The PDK used here is IHP SG13G2 with a modified .lib file: the timing, capacitance and power values were changed, while the .lef, .gds and wire RC files are unchanged. All results below are for the modified .lib, and differ from what the original PDK gives.

## config.mk

```make
export PLATFORM = ihp-sg13g2
export DESIGN_NAME = lsf_input_feeder
export DESIGN_NICKNAME = d
export VERILOG_FILES = /design/src/rtl/lsf_bus_const_pkg.sv /design/src/rtl/lsf_input_feeder_pkg.sv /design/src/rtl/lsf_fwft_fifo.sv /design/src/rtl/lsf_input_feeder.sv
export SDC_FILE = /design/constraint.sdc
export NUM_CORES = 1
export LEC_CHECK = 0
export ABC_AREA = 1
export BUFFER_PORTS_ARGS = -buffer_cell sg13g2_buf_2
export CAP_MARGIN = 0
export CELL_PAD_IN_SITES_DETAIL_PLACEMENT = 0
export CELL_PAD_IN_SITES_GLOBAL_PLACEMENT = 1
export CORE_MARGIN = 20
export CORE_UTILIZATION = 50
export CTS_BUF_LIST = sg13g2_buf_8 sg13g2_buf_16
export DETAILED_ROUTE_END_ITERATION = 7
export LIB_FILES = /design/modified/sg13g2_stdcell_typ_1p20V_25C.lib
export PLACE_DENSITY_LB_ADDON = 0.3
export RECOVER_POWER = 50
export SYNTH_ARGS = -nofsm -noshare
export SYNTH_HDL_FRONTEND = slang
export SYNTH_SLANG_ARGS = --single-unit
```

## constraint.sdc

```tcl
create_clock -name clk -period 3.5 [get_ports clk]
set_clock_uncertainty 0.05 [all_clocks]
set_input_delay 0.175 -clock clk [delete_from_list [all_inputs] [get_ports clk]]
set_output_delay 0.175 -clock clk [all_outputs]
set_load 0.01 [all_outputs]
```

## src/rtl/lsf_bus_const_pkg.sv

```systemverilog
// Bus widths shared between the HPS, the sector-logic processor and the LSF.
package lsf_bus_const_pkg;
    localparam int HPS_LSF_LEN        = 32;
    localparam int SLCPROC_HPS_SF_LEN = 48;
endpackage

```

## src/rtl/lsf_input_feeder_pkg.sv

```systemverilog
// LSF-side constants and helpers for the input feeder that buffers hits and ROIs.
package lsf_input_feeder_pkg;
    localparam int LSF_FEED_HIT_DEPTH = 32;
    localparam int LSF_FEED_ROI_DEPTH = 4;

    localparam int                 EV_CNT_W   = 10;
    localparam logic [EV_CNT_W-1:0] EV_CNT_MAX = '1;

    typedef enum logic [1:0] {
        ERR_HIT_OVF = 2'd0,
        ERR_ROI_OVF = 2'd1,
        ERR_HIT_UDF = 2'd2,
        ERR_ROI_UDF = 2'd3
    } err_bit_e;

    function automatic logic [15:0] sat_inc16(input logic [15:0] v);
        return (v == 16'hFFFF) ? v : v + 16'd1;
    endfunction
endpackage

```

## src/rtl/lsf_fwft_fifo.sv

```systemverilog
// First-word-fall-through FIFO: head word is visible whenever empty is low,
// a read pops on the same edge. DEPTH must be a power of two, at least 2.
module lsf_fwft_fifo #(
    parameter int WIDTH = 32,
    parameter int DEPTH = 32
) (
    input  logic             clk,
    input  logic             rst_n,
    input  logic             srst,
    input  logic             wr_en,
    input  logic [WIDTH-1:0] wr_data,
    input  logic             rd_en,
    output logic [WIDTH-1:0] rd_data,
    output logic             full,
    output logic             empty,
    output logic             overflow,
    output logic             underflow
);
    localparam int AW = $clog2(DEPTH);

    logic [AW-1:0]    wr_ptr_q, wr_ptr_d;
    logic [AW-1:0]    rd_ptr_q, rd_ptr_d;
    logic [AW:0]      occ_q, occ_d;
    logic [WIDTH-1:0] mem_q [DEPTH];
    logic             do_wr, do_rd;

    assign empty     = (occ_q == '0);
    assign full      = (occ_q == (AW+1)'(DEPTH));
    assign do_rd     = rd_en && !empty;
    // A full buffer still takes a write when the head is popped on the same edge.
    assign do_wr     = wr_en && (!full || do_rd);
    assign overflow  = wr_en && !do_wr;
    assign underflow = rd_en && empty;
    assign rd_data   = empty ? '0 : mem_q[rd_ptr_q];

    always_comb begin
        wr_ptr_d = wr_ptr_q;
        rd_ptr_d = rd_ptr_q;
        occ_d    = occ_q;
        if (do_wr) wr_ptr_d = wr_ptr_q + AW'(1);
        if (do_rd) rd_ptr_d = rd_ptr_q + AW'(1);
        case ({do_wr, do_rd})
            2'b10:   occ_d = occ_q + (AW+1)'(1);
            2'b01:   occ_d = occ_q - (AW+1)'(1);
            default: occ_d = occ_q;
        endcase
    end

    always_ff @(posedge clk or negedge rst_n) begin
        if (!rst_n) begin
            wr_ptr_q <= '0;
            rd_ptr_q <= '0;
            occ_q    <= '0;
        end else if (srst) begin
            wr_ptr_q <= '0;
            rd_ptr_q <= '0;
            occ_q    <= '0;
        end else begin
            wr_ptr_q <= wr_ptr_d;
            rd_ptr_q <= rd_ptr_d;
            occ_q    <= occ_d;
        end
    end

    // Storage needs no reset: rd_data is forced to zero while empty.
    always_ff @(posedge clk) begin
        if (do_wr) mem_q[wr_ptr_q] <= wr_data;
    end
endmodule

```

## src/rtl/lsf_input_feeder.sv

```systemverilog
// Buffers MDT hits and ROIs for the LSF, enforcing a per-event hit cap and
// keeping drop/error statistics.
module lsf_input_feeder
    import lsf_bus_const_pkg::*;
    import lsf_input_feeder_pkg::*;
#(
    parameter int HIT_DEPTH = LSF_FEED_HIT_DEPTH,
    parameter int ROI_DEPTH = LSF_FEED_ROI_DEPTH
) (
    input  logic                          clk,
    input  logic                          rst,
    input  logic                          srst,
    input  logic [HPS_LSF_LEN-1:0]        hit_in,
    input  logic                          hit_in_vld,
    input  logic                          hit_in_last,
    input  logic [SLCPROC_HPS_SF_LEN-1:0] roi_in,
    input  logic                          roi_in_vld,
    input  logic [EV_CNT_W-1:0]           hit_cap,
    output logic [HPS_LSF_LEN-1:0]        mdt_hit,
    output logic                          mdt_hit_empty,
    input  logic                          mdt_hit_re,
    output logic [SLCPROC_HPS_SF_LEN-1:0] roi,
    output logic                          roi_empty,
    input  logic                          roi_re,
    output logic [15:0]                   hit_drop_cnt,
    output logic [3:0]                    err_flags
);
    logic [1:0]          rst_sync_q;
    logic                rst_n_int;
    logic [EV_CNT_W-1:0] ev_cnt_q, ev_cnt_d;
    logic [15:0]         drop_cnt_q, drop_cnt_d;
    logic [3:0]          err_q, err_d;
    logic                cap_drop, hit_wr;
    logic                hit_ovf, hit_udf, roi_ovf, roi_udf;
    logic                hit_full_unused, roi_full_unused;

    // Assert asynchronously, release two edges after rst rises.
    always_ff @(posedge clk or negedge rst) begin
        if (!rst) rst_sync_q <= 2'b00;
        else      rst_sync_q <= {rst_sync_q[0], 1'b1};
    end
    assign rst_n_int = rst_sync_q[1];

    assign cap_drop = hit_in_vld && (hit_cap != '0) && (ev_cnt_q >= hit_cap);
    assign hit_wr   = hit_in_vld && !cap_drop;

    lsf_fwft_fifo #(.WIDTH(HPS_LSF_LEN), .DEPTH(HIT_DEPTH)) u_hit_fifo (
        .clk       (clk),
        .rst_n     (rst_n_int),
        .srst      (srst),
        .wr_en     (hit_wr),
        .wr_data   (hit_in),
        .rd_en     (mdt_hit_re),
        .rd_data   (mdt_hit),
        .full      (hit_full_unused),
        .empty     (mdt_hit_empty),
        .overflow  (hit_ovf),
        .underflow (hit_udf)
    );

    lsf_fwft_fifo #(.WIDTH(SLCPROC_HPS_SF_LEN), .DEPTH(ROI_DEPTH)) u_roi_fifo (
        .clk       (clk),
        .rst_n     (rst_n_int),
        .srst      (srst),
        .wr_en     (roi_in_vld),
        .wr_data   (roi_in),
        .rd_en     (roi_re),
        .rd_data   (roi),
        .full      (roi_full_unused),
        .empty     (roi_empty),
        .overflow  (roi_ovf),
        .underflow (roi_udf)
    );

    always_comb begin
        ev_cnt_d = ev_cnt_q;
        if (hit_in_vld) begin
            if (hit_in_last)                ev_cnt_d = '0;
            else if (ev_cnt_q != EV_CNT_MAX) ev_cnt_d = ev_cnt_q + EV_CNT_W'(1);
        end
        // A hit that is both over the cap and hits a full buffer counts once.
        drop_cnt_d = (cap_drop || hit_ovf) ? sat_inc16(drop_cnt_q) : drop_cnt_q;
        err_d = err_q;
        err_d[ERR_HIT_OVF] = err_q[ERR_HIT_OVF] | hit_ovf;
        err_d[ERR_ROI_OVF] = err_q[ERR_ROI_OVF] | roi_ovf;
        err_d[ERR_HIT_UDF] = err_q[ERR_HIT_UDF] | hit_udf;
        err_d[ERR_ROI_UDF] = err_q[ERR_ROI_UDF] | roi_udf;
    end

    always_ff @(posedge clk or negedge rst_n_int) begin
        if (!rst_n_int) begin
            ev_cnt_q   <= '0;
            drop_cnt_q <= '0;
            err_q      <= '0;
        end else if (srst) begin
            ev_cnt_q   <= '0;
            drop_cnt_q <= '0;
            err_q      <= '0;
        end else begin
            ev_cnt_q   <= ev_cnt_d;
            drop_cnt_q <= drop_cnt_d;
            err_q      <= err_d;
        end
    end

    assign hit_drop_cnt = drop_cnt_q;
    assign err_flags    = err_q;
endmodule

```

## ihp-sg13g2_excerpts/config.mk

```make
# Excerpt of ihp-sg13g2/config.mk
# A value set with ?= is a default, which the design's own settings replace.
export DONT_USE_CELLS += \
sg13g2_lgcp_1 \
sg13g2_sighold \
sg13g2_slgcp_1 \
sg13g2_dfrbp_2
export IO_PLACER_V ?= Metal2
export IO_PLACER_H ?= Metal3
export CORE_MARGIN ?= 17.5
export PLACE_DENSITY ?= 0.65
export MIN_ROUTING_LAYER    ?= Metal2
export MAX_ROUTING_LAYER    ?= Metal5
```

## ihp-sg13g2_excerpts/tech.lef

```lef
# Excerpt of ihp-sg13g2/lef/sg13g2_tech.lef
LAYER Metal1
  TYPE ROUTING ;
  DIRECTION HORIZONTAL ;
  PITCH 0.42 ;
  WIDTH 0.16 ;
END Metal1
LAYER Metal2
  TYPE ROUTING ;
  DIRECTION VERTICAL ;
  PITCH 0.48 ;
  WIDTH 0.20 ;
END Metal2
LAYER Metal3
  TYPE ROUTING ;
  DIRECTION HORIZONTAL ;
  PITCH 0.42 ;
  WIDTH 0.20 ;
END Metal3
LAYER Metal4
  TYPE ROUTING ;
  DIRECTION VERTICAL ;
  PITCH 0.48 ;
  WIDTH 0.20 ;
END Metal4
LAYER Metal5
  TYPE ROUTING ;
  DIRECTION HORIZONTAL ;
  PITCH 0.42 ;
  WIDTH 0.20 ;
END Metal5
# Excerpt of ihp-sg13g2/lef/sg13g2_stdcell.lef
SITE CoreSite
  CLASS CORE ;
  SIZE 0.48 BY 3.78 ;
END CoreSite
```

## ihp-sg13g2_excerpts/setRC.tcl

```tcl
# Excerpt of ihp-sg13g2/setRC.tcl
# Resistance in kohm and capacitance in pF, per um of wire. Final timing uses extracted values instead.
set_layer_rc -layer Metal2 -resistance 2.53519E-03 -capacitance 1.69121E-04
set_layer_rc -layer Metal3 -resistance 1.54329E-03 -capacitance 1.82832E-04
set_layer_rc -layer Metal4 -resistance 6.31424E-04 -capacitance 1.66454E-04
set_layer_rc -layer Metal5 -resistance 6.84051E-04 -capacitance 8.57431E-05
set_wire_rc -signal -resistance 2.07259E-03 -capacitance 1.73072E-04
set_wire_rc -clock -resistance 2.48603E-03 -capacitance 1.44812E-04
```

## ihp-sg13g2_excerpts/modified/cells.lib

```liberty
/* Modified .lib (not the original IHP SG13G2 values) */
/* An excerpt, not the whole library; the values are the modified ones that the flow read. Cells:
   for some kinds of gate, the type with the most instances after synthesis of the first run. Some
   cells of the worst setup path after synthesis of the first run are included. Some of that path's
   arcs have their delay table, with only the index points near the path's slews and loads. The
   other tables are samples, cut to their first index points. Other cells, attributes and tables are
   omitted. */
/* /design/modified/sg13g2_stdcell_typ_1p20V_25C.lib (modified) */
library (sg13g2_stdcell_typ_1p20V_25C) {
  delay_model : table_lookup;
  capacitive_load_unit (1,pf);
  leakage_power_unit : "1pW";
  time_unit : "1ns";
  voltage_unit : "1V";
  input_threshold_pct_fall : 50;
  input_threshold_pct_rise : 50;
  nom_voltage : 1.2;
  output_threshold_pct_fall : 50;
  output_threshold_pct_rise : 50;
  slew_lower_threshold_pct_fall : 20;
  slew_lower_threshold_pct_rise : 20;
  slew_upper_threshold_pct_fall : 80;
  slew_upper_threshold_pct_rise : 80;
  power_lut_template (POWER_7x7ds1) {
    variable_1 : input_transition_time;
    variable_2 : total_output_net_capacitance;
  }
  lu_table_template (TIMING_DELAY_7x7ds1) {
    variable_1 : input_net_transition;
    variable_2 : total_output_net_capacitance;
  }
  power_lut_template (passive_POWER_7x1ds1) {
    variable_1 : input_transition_time;
  }
  cell (sg13g2_a21oi_1) {
    area : 9.072;
    cell_leakage_power : 56.0937;
    pin (Y) {
      direction : "output";
      function : "!((A1*A2)+B1)";
      timing () {
        related_pin : "A1";
        timing_sense : negative_unate;
        timing_type : combinational;
        cell_rise (TIMING_DELAY_7x7ds1) {
          index_1 ("0.0186, 0.0966");
          index_2 ("0.001, 0.0234, 0.039");
          values ( \
            "0.0891294, 0.339536, 0.510598", \
            "0.138031, 0.401208, 0.573076" \
          );
        }
      }
    }
    pin (A1) {
      direction : "input";
      capacitance : 0.00244128;
    }
    pin (A2) {
      direction : "input";
      capacitance : 0.00247009;
    }
    pin (B1) {
      direction : "input";
      capacitance : 0.00233141;
    }
  }
  cell (sg13g2_and2_1) {
    area : 9.072;
    cell_leakage_power : 72.9333;
    pin (X) {
      direction : "output";
      function : "(A*B)";
      timing () {
        related_pin : "A";
        timing_sense : positive_unate;
        timing_type : combinational;
        cell_rise (TIMING_DELAY_7x7ds1) {
          index_1 ("0.0186, 0.0966");
          index_2 ("0.001, 0.0234, 0.039");
          values ( \
            "0.0696124, 0.141836, 0.187724", \
            "0.103412, 0.176657, 0.222466" \
          );
        }
      }
    }
    pin (A) {
      direction : "input";
      capacitance : 0.00302565;
    }
    pin (B) {
      direction : "input";
      capacitance : 0.00301798;
    }
  }
  cell (sg13g2_buf_1) {
    area : 7.2576;
    cell_leakage_power : 97.079;
    pin (X) {
      direction : "output";
      function : "A";
    }
    pin (A) {
      direction : "input";
      capacitance : 0.00183335;
    }
  }
  cell (sg13g2_buf_8) {
    area : 23.5872;
    pin (X) {
      direction : "output";
      function : "A";
      timing () {
        related_pin : "A";
        timing_sense : positive_unate;
        timing_type : combinational;
        cell_rise (TIMING_DELAY_7x7ds1) {
          index_1 ("0.0186, 0.0966, 0.174");
          index_2 ("0.001, 0.1872");
          values ( \
            "0.075425, 0.17376", \
            "0.126466, 0.226388", \
            "0.159673, 0.262246" \
          );
        }
      }
    }
    pin (A) {
      direction : "input";
      capacitance : 0.00693828;
    }
  }
  cell (sg13g2_dfrbpq_1) {
    area : 48.9888;
    cell_leakage_power : 541.147;
    pin (Q) {
      direction : "output";
      function : "IQ";
      timing () {
        related_pin : "CLK";
        timing_sense : non_unate;
        timing_type : rising_edge;
        cell_fall (TIMING_DELAY_7x7ds1) {
          index_1 ("0.0186, 0.0966, 0.174");
          index_2 ("0.001, 0.0234");
          values ( \
            "0.186685, 0.253033", \
            "0.232192, 0.298692", \
            "0.262784, 0.329249" \
          );
        }
      }
    }
    pin (CLK) {
      direction : "input";
      capacitance : 0.00268659;
      internal_power () {
        rise_power (passive_POWER_7x1ds1) {
          index_1 ("0.0186, 0.0966");
          values ( \
            "0.00684902, 0.00660951" \
          );
        }
      }
    }
    pin (D) {
      direction : "input";
      capacitance : 0.00137703;
    }
    pin (RESET_B) {
      direction : "input";
      capacitance : 0.00493406;
    }
    ff (IQ,IQN) {
      clear : "RESET_B'";
      clocked_on : "CLK";
      next_state : "D";
    }
  }
  cell (sg13g2_inv_1) {
    area : 5.4432;
    cell_leakage_power : 39.062;
    pin (Y) {
      direction : "output";
      function : "!(A)";
    }
    pin (A) {
      direction : "input";
      capacitance : 0.00252336;
    }
  }
  cell (sg13g2_inv_4) {
    area : 10.8864;
    pin (Y) {
      direction : "output";
      function : "!(A)";
      timing () {
        related_pin : "A";
        timing_sense : negative_unate;
        timing_type : combinational;
        cell_rise (TIMING_DELAY_7x7ds1) {
          index_1 ("0.0186, 0.0966");
          index_2 ("0.001, 0.0936");
          values ( \
            "0.0314148, 0.15869", \
            "0.0584041, 0.238429" \
          );
        }
      }
    }
    pin (A) {
      direction : "input";
      capacitance : 0.00987457;
    }
  }
  cell (sg13g2_mux2_1) {
    area : 18.144;
    cell_leakage_power : 192.144;
    pin (X) {
      direction : "output";
      function : "(!S*A0)+(S*A1)";
      timing () {
        related_pin : "A0";
        timing_sense : positive_unate;
        timing_type : combinational;
        cell_rise (TIMING_DELAY_7x7ds1) {
          index_1 ("0.0186, 0.0966");
          index_2 ("0.001, 0.0234, 0.039");
          values ( \
            "0.0839835, 0.159055, 0.206242", \
            "0.121735, 0.19716, 0.24445" \
          );
        }
      }
    }
    pin (A0) {
      direction : "input";
      capacitance : 0.00280836;
    }
    pin (A1) {
      direction : "input";
      capacitance : 0.00291346;
    }
    pin (S) {
      direction : "input";
      capacitance : 0.00510081;
    }
  }
  cell (sg13g2_nand2_1) {
    area : 7.2576;
    cell_leakage_power : 42.2477;
    pin (Y) {
      direction : "output";
      function : "!(A*B)";
      internal_power () {
        related_pin : "B";
        rise_power (POWER_7x7ds1) {
          index_1 ("0.0186, 0.0966");
          index_2 ("0.001, 0.0234");
          values ( \
            "0.00105498, 0.00113478", \
            "0.000972477, 0.00106115" \
          );
        }
      }
    }
    pin (A) {
      direction : "input";
      capacitance : 0.00259734;
    }
    pin (B) {
      direction : "input";
      capacitance : 0.00268031;
    }
  }
  cell (sg13g2_nand2_2) {
    area : 10.8864;
    pin (Y) {
      direction : "output";
      function : "!(A*B)";
      timing () {
        related_pin : "B";
        timing_sense : negative_unate;
        timing_type : combinational;
        cell_fall (TIMING_DELAY_7x7ds1) {
          index_1 ("0.0966, 0.174");
          index_2 ("0.001, 0.0468");
          values ( \
            "0.0952101, 0.282454", \
            "0.117406, 0.334827" \
          );
        }
      }
    }
    pin (A) {
      direction : "input";
      capacitance : 0.00503246;
    }
    pin (B) {
      direction : "input";
      capacitance : 0.00514182;
    }
  }
  cell (sg13g2_nor2_1) {
    area : 7.2576;
    cell_leakage_power : 66.3388;
    pin (Y) {
      direction : "output";
      function : "!(A+B)";
      timing () {
        related_pin : "B";
        timing_sense : negative_unate;
        timing_type : combinational;
        cell_fall (TIMING_DELAY_7x7ds1) {
          index_1 ("0.0186, 0.0966");
          index_2 ("0.001, 0.0234, 0.039");
          values ( \
            "0.0390509, 0.131258, 0.192616", \
            "0.0768898, 0.21321, 0.2798" \
          );
        }
      }
    }
    pin (A) {
      direction : "input";
      capacitance : 0.00249336;
    }
    pin (B) {
      direction : "input";
      capacitance : 0.00239363;
    }
  }
  cell (sg13g2_o21ai_1) {
    area : 9.072;
    cell_leakage_power : 86.1152;
    pin (Y) {
      direction : "output";
      function : "!((A1+A2)*B1)";
      timing () {
        related_pin : "A1";
        timing_sense : negative_unate;
        timing_type : combinational;
        cell_rise (TIMING_DELAY_7x7ds1) {
          index_1 ("0.0186, 0.0966, 0.174");
          index_2 ("0.001, 0.0234");
          values ( \
            "0.0862255, 0.288479", \
            "0.122999, 0.330281", \
            "0.14691, 0.366057" \
          );
        }
      }
      internal_power () {
        related_pin : "B1";
        rise_power (POWER_7x7ds1) {
          index_1 ("0.0186, 0.0966, 0.174");
          index_2 ("0.001, 0.0234");
          values ( \
            "0.00131187, 0.00170969", \
            "0.00119306, 0.00152686", \
            "0.00130792, 0.0014148" \
          );
        }
      }
    }
    pin (A1) {
      direction : "input";
      capacitance : 0.00404586;
    }
    pin (A2) {
      direction : "input";
      capacitance : 0.00400872;
    }
    pin (B1) {
      direction : "input";
      capacitance : 0.00385156;
    }
  }
  cell (sg13g2_or2_1) {
    area : 9.072;
    cell_leakage_power : 101.108;
    pin (X) {
      direction : "output";
      function : "(A+B)";
      timing () {
        related_pin : "A";
        timing_sense : positive_unate;
        timing_type : combinational;
        cell_rise (TIMING_DELAY_7x7ds1) {
          index_1 ("0.0186, 0.0966");
          index_2 ("0.001, 0.0234, 0.039");
          values ( \
            "0.0839864, 0.182288, 0.247003", \
            "0.13936, 0.238442, 0.303236" \
          );
        }
      }
    }
    pin (A) {
      direction : "input";
      capacitance : 0.00298719;
    }
    pin (B) {
      direction : "input";
      capacitance : 0.00277952;
    }
  }
  cell (sg13g2_tiehi) {
    area : 7.2576;
    cell_leakage_power : 53.4208;
    pin (L_HI) {
      direction : "output";
      function : "1";
    }
  }
  cell (sg13g2_xnor2_1) {
    area : 14.5152;
    cell_leakage_power : 101.279;
    pin (Y) {
      direction : "output";
      function : "!(A^B)";
      timing () {
        related_pin : "A";
        timing_sense : non_unate;
        timing_type : combinational;
        cell_rise (TIMING_DELAY_7x7ds1) {
          index_1 ("0.0186, 0.0966, 0.174");
          index_2 ("0.001, 0.0234, 0.039");
          values ( \
            "0.0750666, 0.257253, 0.381359", \
            "0.113074, 0.301645, 0.426253", \
            "0.136685, 0.339986, 0.465671" \
          );
        }
      }
    }
    pin (A) {
      direction : "input";
      capacitance : 0.00539692;
    }
    pin (B) {
      direction : "input";
      capacitance : 0.00488478;
    }
  }
}
```

# results with the modified .lib
# Use of the excerpt's cells after synthesis of the first run
# synth_cells_by_type
cell_type	n	area_um2
nand2_1	1455	10559.8
o21ai_1	1393	12637.3
dfrbpq_1	1271	62264.8
buf_1	379	2750.6
a21oi_1	367	3329.4
inv_1	287	1562.2
nor2_1	155	1124.9
and2_1	85	771.1
mux2_1	69	1251.9
buf_8	62	1462.4
nand2_2	22	239.5
xnor2_1	6	87.1
inv_4	3	32.7
or2_1	2	18.1
tiehi	1	7.3
types not in the excerpt (23)	975	10906.3
all cells	6532	109005.4

# Cell delays on the worst setup path before layout of the first run
# No wires, ideal clock.
# synth_launch
path_type	register to register
launch_clk_at_ns	0.0000
# synth_path_arcs
cell_type	arc	edges	input_transition_ns	output_load_pF	cell_delay_ns	out_arrival_ns
dfrbpq_1	CLK->Q	rise->fall	0.0000	0.0097	0.2016	0.2016
inv_4	A->Y	fall->rise	0.0477	0.0217	0.0744	0.2759
nor2_1	B->Y	rise->fall	0.0649	0.0023	0.0685	0.3445
nor2_1	B->Y	fall->rise	0.0431	0.0054	0.1231	0.4675
nand2_2	B->Y	rise->fall	0.1187	0.0039	0.1141	0.5816
o21ai_1	A1->Y	fall->rise	0.0590	0.0051	0.1429	0.7246
nand2_2	A->Y	rise->fall	0.1155	0.0026	0.0927	0.8173
nand2_1	A->Y	fall->rise	0.0634	0.0051	0.0811	0.8984
nand2_2	A->Y	rise->fall	0.0805	0.0026	0.0802	0.9786
nand2_1	A->Y	fall->rise	0.0614	0.0051	0.0800	1.0587
nand2_2	A->Y	rise->fall	0.0748	0.0050	0.0876	1.1463
nand2_2	A->Y	fall->rise	0.0690	0.0079	0.0743	1.2206
nand2_2	A->Y	rise->fall	0.0832	0.0148	0.1335	1.3540
nor2b_2	A->Y	fall->rise	0.1085	0.0070	0.1305	1.4845
buf_8	A->X	rise->rise	0.1116	0.0182	0.1422	1.6267
nor2b_2	B_N->Y	rise->rise	0.0365	0.0070	0.1872	1.8140
buf_8	A->X	rise->rise	0.0928	0.0228	0.1357	1.9496
buf_8	A->X	rise->rise	0.0381	0.0262	0.1016	2.0512
nand3_1	A->Y	rise->fall	0.0370	0.0021	0.0941	2.1453
buf_2	A->X	fall->fall	0.0818	0.0097	0.1381	2.2835
buf_8	A->X	fall->fall	0.0409	0.0404	0.1183	2.4017
buf_4	A->X	fall->fall	0.0422	0.0378	0.1342	2.5359
o21ai_1	A2->Y	fall->rise	0.0591	0.0014	0.0986	2.6345
# synth_capture
arrival_time_ns	2.6345
required_time_ns	3.2841
slack_ns	0.6496

# results with the modified .lib
==> impl_summary.md, run 1 <==
Timing
In this run the tightest slew margin relative to its limit is 72.6%. Setup repair after global routing could not meet its margin everywhere. The max-fanout violation count is 1. The final total negative setup slack is -16.56 ns.

The share of the cycle needed by the critical path after routing is 106%. The total setup violations reported at the end of the flow is 286. After layout, the worst setup slack is -0.200 ns. Derived from the worst setup path, the maximum achievable clock frequency is 270 MHz. The worst-margin pin slew is 0.687 ns. The tightest hold path in the finished design has a slack of 0.0635 ns.

The number of max-slew violations in the final report is 0. The number of hold violations in the final report is 0. For the finished layout, the period the worst path requires is 3.70 ns.

Floorplanning
The floorplan step defined a die boundary enclosing 257000 µm². The inserted tap cell count is 0. The core region is 215000 µm².

Row generation in the floorplan step produced 122 rows. The chip height is 507 µm. The die boundary width is 507 µm. 200 I/O pins were placed.

The starting density of the core is 50.7%.

Global routing
After global routing the overflow that remains totals 0. The pin count of the biggest net entering global routing is 17. The number of global-route vias before repair is 51200. The initial antenna violation count is 0. The first global-routing pass estimated 380000 µm of wire. In the global route stage, overall resource usage came out at 12.5%.

Synthesis
After technology mapping, the gate count stands at 6532. Summing every instance area after synthesis gives 109000 µm². For this run, the number of Yosys warnings is 1. In this run, synthesis produced a sequential element count of 1271.

The most used flip-flop cell after synthesis is sg13g2_dfrbpq_1. The number of different library cells used by synthesis comes to 38. The register area share after synthesis is 57.1%. The synthesized area divided by synthesized cell count is 16.7 µm².

Clock tree
Counting along the longest clock path gives a buffer depth of 4. The clock tree from TritonCTS is built. The number of buffers created by CTS is 208. Clock-pin slew was measured on the worst setup and hold paths at 0.04 ns.

The count of clock tree sinks is 1271. The cell at the root of the clock tree is sg13g2_buf_16. For the worst-skew pair, the clock arrives at the later sink with an insertion delay of 0.57 ns. The number of levels in the clock H-tree is 5.

Route
The number of nets still failing antenna checks after routing is 0. For this block, wires on Metal2 add up to 135000 µm. Summed over all nets, wire length on Metal4 after detailed routing comes to 17800 µm. The count of TritonRoute iterations in the first routing pass is 8. Dividing the detail-routed wire length by the instance count gives 31.0 µm. The total length of routed Metal3 wires is 123000 µm. The mean number of vias per cell is 6.06. Summing over every cut layer, the via total after detailed routing is 53800. After the first detailed-routing iteration, the DRC count stood at 3246.

Wires add up to 275000 µm. For this run, design rule violations remaining after detail routing come to 6.

Worst setup path
For this run, the slowest stage of the critical path takes 0.44 ns. The slowest cell on the critical path is sg13g2_nor2b_2. The critical path is of the flip-flop to flip-flop type. The capturing element type of the critical path is a flip-flop.

The data arrival at the endpoint of the critical path is 3.99 ns. The cell family contributing the most delay on the critical path is simple AND/OR/NAND/NOR gates. The data required time of the worst path is 3.79 ns.

The critical path goes through inv_4 > nand2_2 > nand2b_1 > nand2_2 > o21ai_1 > nand2_2 > nand2_2 > nand2_2 > nand2_2 > nand2_2 > nand2_2 > nand2_2 > nor2b_2 > nor2b_2 > buf_2 > buf_8 > buf_1 > nand3_1 > buf_2 > buf_16 > buf_16 > o21ai_1. The kind of start point of the critical path is a flip-flop. The maximum fanout along the worst path is 8.

The most frequent cell on the critical path is sg13g2_nand2_2. The number of buffers and inverters on the critical path is 7.

Pwr
Across the VDD grid, the largest voltage drop is 0.0116 V. The share of total power dissipated in the clock network is 36.2%. The analysis attributes to net switching a power of 8.07 mW. The fraction of power consumed by combinational cells is 17.6%.

The analysis attributes to cell leakage a power of 4930 nW. Of the total power, registers draw 46.1%. The internal power component is 21.9 mW. The power per cell area is 205 nW/µm².

Of the total power, the share spent switching nets is 26.9%.

Placed design
Port buffering added 199 buffers. The post-DP HPWL is 194000 µm. The number of placed instances, taps included, is 8390. Routability-driven placement finished with a final weighted congestion of 0.492.

Job
Max-cap violations in this run came to 0.

Finish
Of the cells placed in the final design, the portion with a size suffix greater than 1 is 17.3%. In the final layout, the multi-input gates occupy 39600 µm². The area growth from synthesis to layout is 34.4%. The count of non-filler cells in the finished layout is 8875. Summing all flip-flop and latch instances after layout gives 62300 µm². The layout filler cell count is 9714. In the final design database the tool counted 8973 nets. Leaving out fill and tap cells, the most frequent cell in the layout is sg13g2_o21ai_1. The count of antenna diodes in the layout is 0. The final core area utilization is 68.1%. The top cell types in the final layout, fill and taps aside, are 1393 x sg13g2_o21ai_1, 1268 x sg13g2_dfrbpq_1, 1217 x sg13g2_tiehi.

Min path
The path class of the tightest hold or removal check is input port to flip-flop.

Run status
The run finished, with violations left. The final reports fail on design-rule violations, max-fanout violations, negative setup slack.
routing by layer:
metal   GRT usage, %  up-vias  part of all wire (%)
Metal1             -    26500                     -
Metal2          28.8    25100                    49
Metal3          21.5     2123                    45
Metal4         0.311       44                   6.5
Metal5        0.0235        -                  0.10
cells by family (layout without fill, tap and decap cells):
| family | count (synthesis) | in the layout | synth area share (%) |
|---|---|---|---|
| muxes | 69 | 69 | 1.15 |
| AOI/OAI and AO/OA | 2033 | 2033 | 17.8 |
| DFF | 1271 | 1271 | 57.1 |
| xor gates and xnor gates | 7 | 7 | 0.0932 |
| and+or+nand+nor | 2195 | 2195 | 15.8 |
| other | 1 | 1217 | 0.00666 |
| buffers and inverters | 956 | 2083 | 8.03 |
cell usage after synthesis (all sizes together) (2+ instances only):
cell type,n,area share (%)
or2,2,0.017
a221oi,120,1.6
dfrbpq,1271,57
nor3,35,0.31
o21ai,1393,12
a21oi,367,3.1
nor4,11,0.13
buf,656,6.4
a21o,7,0.082
nand4,25,0.25
a22oi,146,1.5
xnor2,6,0.080
nand3,251,2.1
nor2,164,1.1
inv,300,1.6
mux2,69,1.1
nor2b,10,0.093
nand3b,4,0.047
nand2b,114,0.95
nand2,1477,9.9
and3,15,0.17
and2,85,0.71
per-stage QoR:
| step | instance area, µm² | setup WS (ns) | power, mW |
|---|---|---|---|
| after floorplan | 118000 | 0.650 | 16.2 |
| after global placement | 121000 | -0.527 | 18.2 |
| after detailed placement | 121000 | -0.553 | 18.3 |
| after CTS | 134000 | -0.157 | 29.5 |
| after global routing | 147000 | -0.456 | 31.1 |
| final | 147000 | -0.200 | 30.0 |
final timing paths:
path,from,to,slack [ns],cells past startpoint
hold / removal,hit_in[23],u_hit_fifo.mem_q[26][23]$_DFFE_PP_,0.06,3
setup reg to reg,ev_cnt_q[3]$_DFFE_PN0P_,u_hit_fifo.mem_q[18][23]$_DFFE_PP_,-0.20,22
min in group asynchronous,rst,rst_sync_q[1]$_DFF_PN0_,0.30,2
max in group asynchronous,rst_sync_q[1]$_DFF_PN0_,u_roi_fifo.rd_ptr_q[1]$_DFFE_PN0P_,1.95,3
setup / recovery,ev_cnt_q[3]$_DFFE_PN0P_,u_hit_fifo.mem_q[18][23]$_DFFE_PP_,-0.20,22
hold reg to reg,rst_sync_q[0]$_DFF_PN0_,rst_sync_q[1]$_DFF_PN0_,0.19,0
layout make-up:
type	count	area share, %
clock buffers	209	6.47
clock inverters	1	0.00371
inverters	300	1.21
multi-input cells	4304	27.0
flip-flops and latches	1271	42.5
tie cells	1217	6.03
repair buffers	1573	16.8
repair_timing:
item,CTS,global route
pin swaps,68,72
setup endpoints to repair,517,1074
hold endpoints to repair,238,0
resized for setup,333,1389
hold buffers,67,0
setup buffers,45,170
sequential cells by signal, summed over array words and instances (netlist names):
name,count
u_roi_fifo.mem_q,192
ev_cnt_q,10
u_hit_fifo.mem_q,1024
rst_sync_q,2
u_hit_fifo.rd_ptr_q,5
u_roi_fifo.wr_ptr_q,2
u_hit_fifo.occ_q,6
u_roi_fifo.rd_ptr_q,2
u_hit_fifo.wr_ptr_q,5
err_flags,4
hit_drop_cnt,16
u_roi_fifo.occ_q,3
power by group through the flow:
stage          clock, mW  sequential, mW  combinational [mW]
2_1_floorplan          0            13.7                2.50
3_3_place_gp           0            13.9                4.35
3_5_place_dp           0            13.9                4.43
4_1_cts             10.8            13.8                4.87
5_1_grt             11.4            13.9                5.82
6_report            10.9            13.8                5.29
worst min-delay path: cells and delay by family:
kind                   cells  cell delay (ns)
AO/OA/AOI/OAI              1             0.14
buffers and inverters      2             0.32
Note: power is estimated with default switching activity, not from simulation.
==> inputs of run 2 (changes only) <==
--- a/config.mk
+++ b/config.mk
@@ -11,7 +11,7 @@
 export CELL_PAD_IN_SITES_DETAIL_PLACEMENT = 0
 export CELL_PAD_IN_SITES_GLOBAL_PLACEMENT = 1
 export CORE_MARGIN = 20
-export CORE_UTILIZATION = 50
+export CORE_UTILIZATION = 35
 export CTS_BUF_LIST = sg13g2_buf_8 sg13g2_buf_16
 export DETAILED_ROUTE_END_ITERATION = 7
 export LIB_FILES = /design/modified/sg13g2_stdcell_typ_1p20V_25C.lib
# results with the modified .lib
==> run 2 against run 1 <==
Against the previous run:
- the flow finishes with violations (max-fanout violations, negative setup slack)
- first-iteration DRC count is 14% lower
- combinational power is 5.5% higher
- setup slack worse by 0.059 ns
- sequential power hardly changed
- critical path type is now flip-flop to primary output
- critical endpoint is now mdt_hit[22]
- largest cell class unchanged
- largest power group unchanged
==> impl_summary.md, run 2 (same netlist as run 1, synthesis figures left out) <==
Timing
The headroom to the max-slew limit is 69.5% (was 72.6%). The worst-margin pin slew came to 0.765 ns (was 0.687 ns). The max-fanout violation count is 1 (unchanged). The highest achievable clock rate is 266 MHz (was 270 MHz). Unrepaired setup endpoints after global routing: yes (unchanged). The setup slack of the critical path after layout was -0.259 ns (was -0.200 ns). The number of hold violations in the final report is 0 (unchanged). The number of max-slew violations in the final report came to 0 (unchanged).

The share of the cycle needed by the critical path after routing came to 107% (was 106%). The total setup violations reported at the end of the flow was 346 (was 286). The time the worst path needs with I/O delays and setup is 3.76 ns (was 3.70 ns).

Clock tree
The clock tree from TritonCTS is built (unchanged). The count of clock tree sinks was 1271 (unchanged). The number of buffers created by CTS is 208 (unchanged).

The maximum count of clock buffers along a single path came to 4 (unchanged). The cell at the root of the clock tree is sg13g2_buf_16 (unchanged). The number of levels in the clock H-tree is 5 (unchanged). The insertion delay of the later-clocked pin in the worst-skew pair came to 0.60 ns (was 0.57 ns).

The clock slew at the register clock pins of the worst setup and hold paths came to 0.03 ns (was 0.04 ns).

Run status
Result of the run: finished, violations left (unchanged). Failing checks: max-fanout violations, negative setup slack (was design-rule violations, max-fanout violations, negative setup slack).

Worst setup path
The maximum fanout along the worst path was 6 (was 8). The data arrival at the endpoint of the critical path is 3.53 ns (was 3.99 ns). The data required time of the worst path is 3.27 ns (was 3.79 ns). The class of the most critical setup path is flip-flop to primary output (was flip-flop to flip-flop). The stage delay of the slowest cell on the critical path is 0.60 ns (was 0.44 ns). The most frequent cell on the critical path is sg13g2_buf_8 (was sg13g2_nand2_2). The reg2reg setup slack is -0.21 ns (was -0.20 ns). The capturing element type of the critical path is a primary output (was flip-flop).

The slowest cell on the critical path is sg13g2_a221oi_1 (was sg13g2_nor2b_2). Cell-by-cell trace of the critical path: buf_2 > nor2_2 > buf_8 > buf_8 > buf_8 > and2_1 > a221oi_1 > a221oi_1 > nor2_1 > a221oi_1 > buf_2 > buf_8 (was inv_4 > nand2_2 > nand2b_1 > nand2_2 > o21ai_1 > nand2_2 > nand2_2 > nand2_2 > nand2_2 > nand2_2 > nand2_2 > nand2_2 > nor2b_2 > nor2b_2 > buf_2 > buf_8 > buf_1 > nand3_1 > buf_2 > buf_16 > buf_16 > o21ai_1). The kind of start point of the critical path was a flip-flop (unchanged).

Finish
The most flop-heavy register is u_hit_fifo.mem_q (unchanged). The count of non-filler cells in the finished layout is 8969 (was 8875). The layout cell share with drive strength beyond 1 is 21.0% (was 17.3%). The layout-stage area growth over the synthesis result is 40.3% (was 34.4%). The net count reported at finish is 9066 (was 8973). The leading cell type in the layout, fill and taps excluded is sg13g2_o21ai_1 (unchanged). Commonest non-fill, non-tap cells in the layout: 1393 x sg13g2_o21ai_1, 1265 x sg13g2_dfrbpq_1, 1217 x sg13g2_tiehi (was 1393 x sg13g2_o21ai_1, 1268 x sg13g2_dfrbpq_1, 1217 x sg13g2_tiehi). The layout filler cell count is 17200 (was 9714). The number of flip-flops under the largest register name was 1024 (unchanged).

Floorplanning
The die boundary width came to 598 µm (was 507 µm). The chip height was 598 µm (was 507 µm). The core area is 308000 µm² (was 215000 µm²). The number of I/O pins is 200 (unchanged). The die area is 358000 µm² (was 257000 µm²). The number of rows in the core area was 146 (was 122).

The inserted tap cell count came to 0 (unchanged). The starting density of the core is 35.4% (was 50.7%).

Placed design
The routability congestion estimate from global placement is 0.497 (was 0.492). The post-DP HPWL is 208000 µm (was 194000 µm). The number of cells after detailed placement is 8436 (was 8390). The number of port buffers was 199 (unchanged).

Route
The mean number of vias per cell is 5.88 (was 6.06). The overall via count from detail_route is 52800 (was 53800). The number of nets still failing antenna checks after routing is 0 (unchanged). The final routed wire length divided by cell count is 31.8 µm (was 31.0 µm). The count of TritonRoute iterations in the first routing pass is 5 (was 8). The detailed router's first-iteration violation count was 2789 (was 3246). The routed wire length came to 285000 µm (was 275000 µm).

The number of design rule violations left after detail routing is 0 (was 6).

Pwr
The worst-case vdd ir drop came to 0.00827 V (was 0.0116 V). The leakage dissipation came to 9890 nW (was 4930 nW). The power per cell area is 198 nW/µm² (was 205 nW/µm²).

The sum of internal, switching and leakage power is 30.3 mW (was 30.0 mW).

Global routing
The initial antenna violation count is 1 (was 0). The global route total overflow came to 0 (unchanged). The pin count of the biggest net entering global routing was 17 (unchanged). The total routing usage reported by global routing is 9.59% (was 12.5%).

The number of global-route vias before repair came to 52200 (was 51200). The wire length of the first global-routing pass is 400000 µm (was 380000 µm).

Min path
The path category of the worst min-delay check is input port to flip-flop (unchanged).

Job
The count of maximum capacitance violations is 0 (unchanged).
-- run 2: changes by cell type in the layout (fill, tap and decap cells not counted), sizes merged --
cell / before / now
buf: 1715 / 1801
antennanp: 0 / 1
dlygate4sd3: 67 / 74
-- run 2: area by class of cell --
| cell class | instances | area, µm² | area share [%] |
|---|---|---|---|
| repair buffers | 1666 | 30100 | 19.7 |
| diodes | 1 | 5.44 | 0.00356 |
| multi-input cells | 4304 | 40400 | 26.4 |
| clock inverters | 1 | 5.44 | 0.00356 |
| tie cells | 1217 | 8830 | 5.78 |
| clock buffers | 209 | 9480 | 6.20 |
| flip-flops and latches | 1271 | 62300 | 40.7 |
| inverters | 300 | 1770 | 1.16 |
-- run 2: per-layer routing --
| metal | up-vias | global-route usage, % | routed length (µm) |
|---|---|---|---|
| Metal5 | - | 0.00934 | 189 |
| Metal4 | 21 | 0.238 | 11000 |
| Metal3 | 1284 | 16.8 | 132000 |
| Metal2 | 24700 | 21.7 | 142000 |
| Metal1 | 26700 | - | - |
-- run 2: final timing paths --
check / startpoint / endpoint / cells after the start
max: u_hit_fifo.rd_ptr_q[1]$_DFFE_PN0P_ / mdt_hit[22] / 12
min: hit_in[0] / u_hit_fifo.mem_q[25][0]$_DFFE_PP_ / 3
max reg2reg: ev_cnt_q[4]$_DFFE_PN0P_ / u_hit_fifo.mem_q[10][14]$_DFFE_PP_ / 25
min reg2reg: rst_sync_q[0]$_DFF_PN0_ / rst_sync_q[1]$_DFF_PN0_ / 0
max in group asynchronous: rst_sync_q[1]$_DFF_PN0_ / err_flags[3]$_DFF_PN0_ / 3
min in group asynchronous: rst / rst_sync_q[1]$_DFF_PN0_ / 2
-- run 2: repair_timing --
action | CTS | global route
endpoints found under the hold margin | 248 | 3
pin swaps | 107 | 113
setup endpoints to repair | 835 | 1071
hold buffers | 72 | 2
resized for setup | 520 | 1871
setup buffers | 66 | 206
-- run 2: stage by stage --
stage                     utilization [%]  TNS [ns]  area, µm²  setup WS [ns]  hold slack [ns]
after floorplan                         -         0     118000          0.650            0.173
after global placement               39.5   -137.38     122000         -0.541            0.178
after detailed placement             39.5   -123.47     122000         -0.596            0.180
after CTS                            44.0     -2.37     136000         -0.365          0.00208
after global routing                 49.7   -336.20     153000         -0.625           0.0248
final                                49.7    -25.91     153000         -0.259           0.0960
-- run 2: power by group --
part           internal, mW  switching [mW]  total (mW)
clock                  6.68            4.27        11.0
sequential             13.3           0.497        13.8
combinational          2.18            3.40        5.58
total                  22.2            8.16        30.3
-- run 2: critical path, delay by kind of cell, from the launching register on --
kind / cells / cell delay (ns)
buffers and inverters: 6 / 0.95
AOI/OAI and AO/OA: 3 / 1.24
and+or+nand+nor: 3 / 0.47
DFF: 1 / 0.27
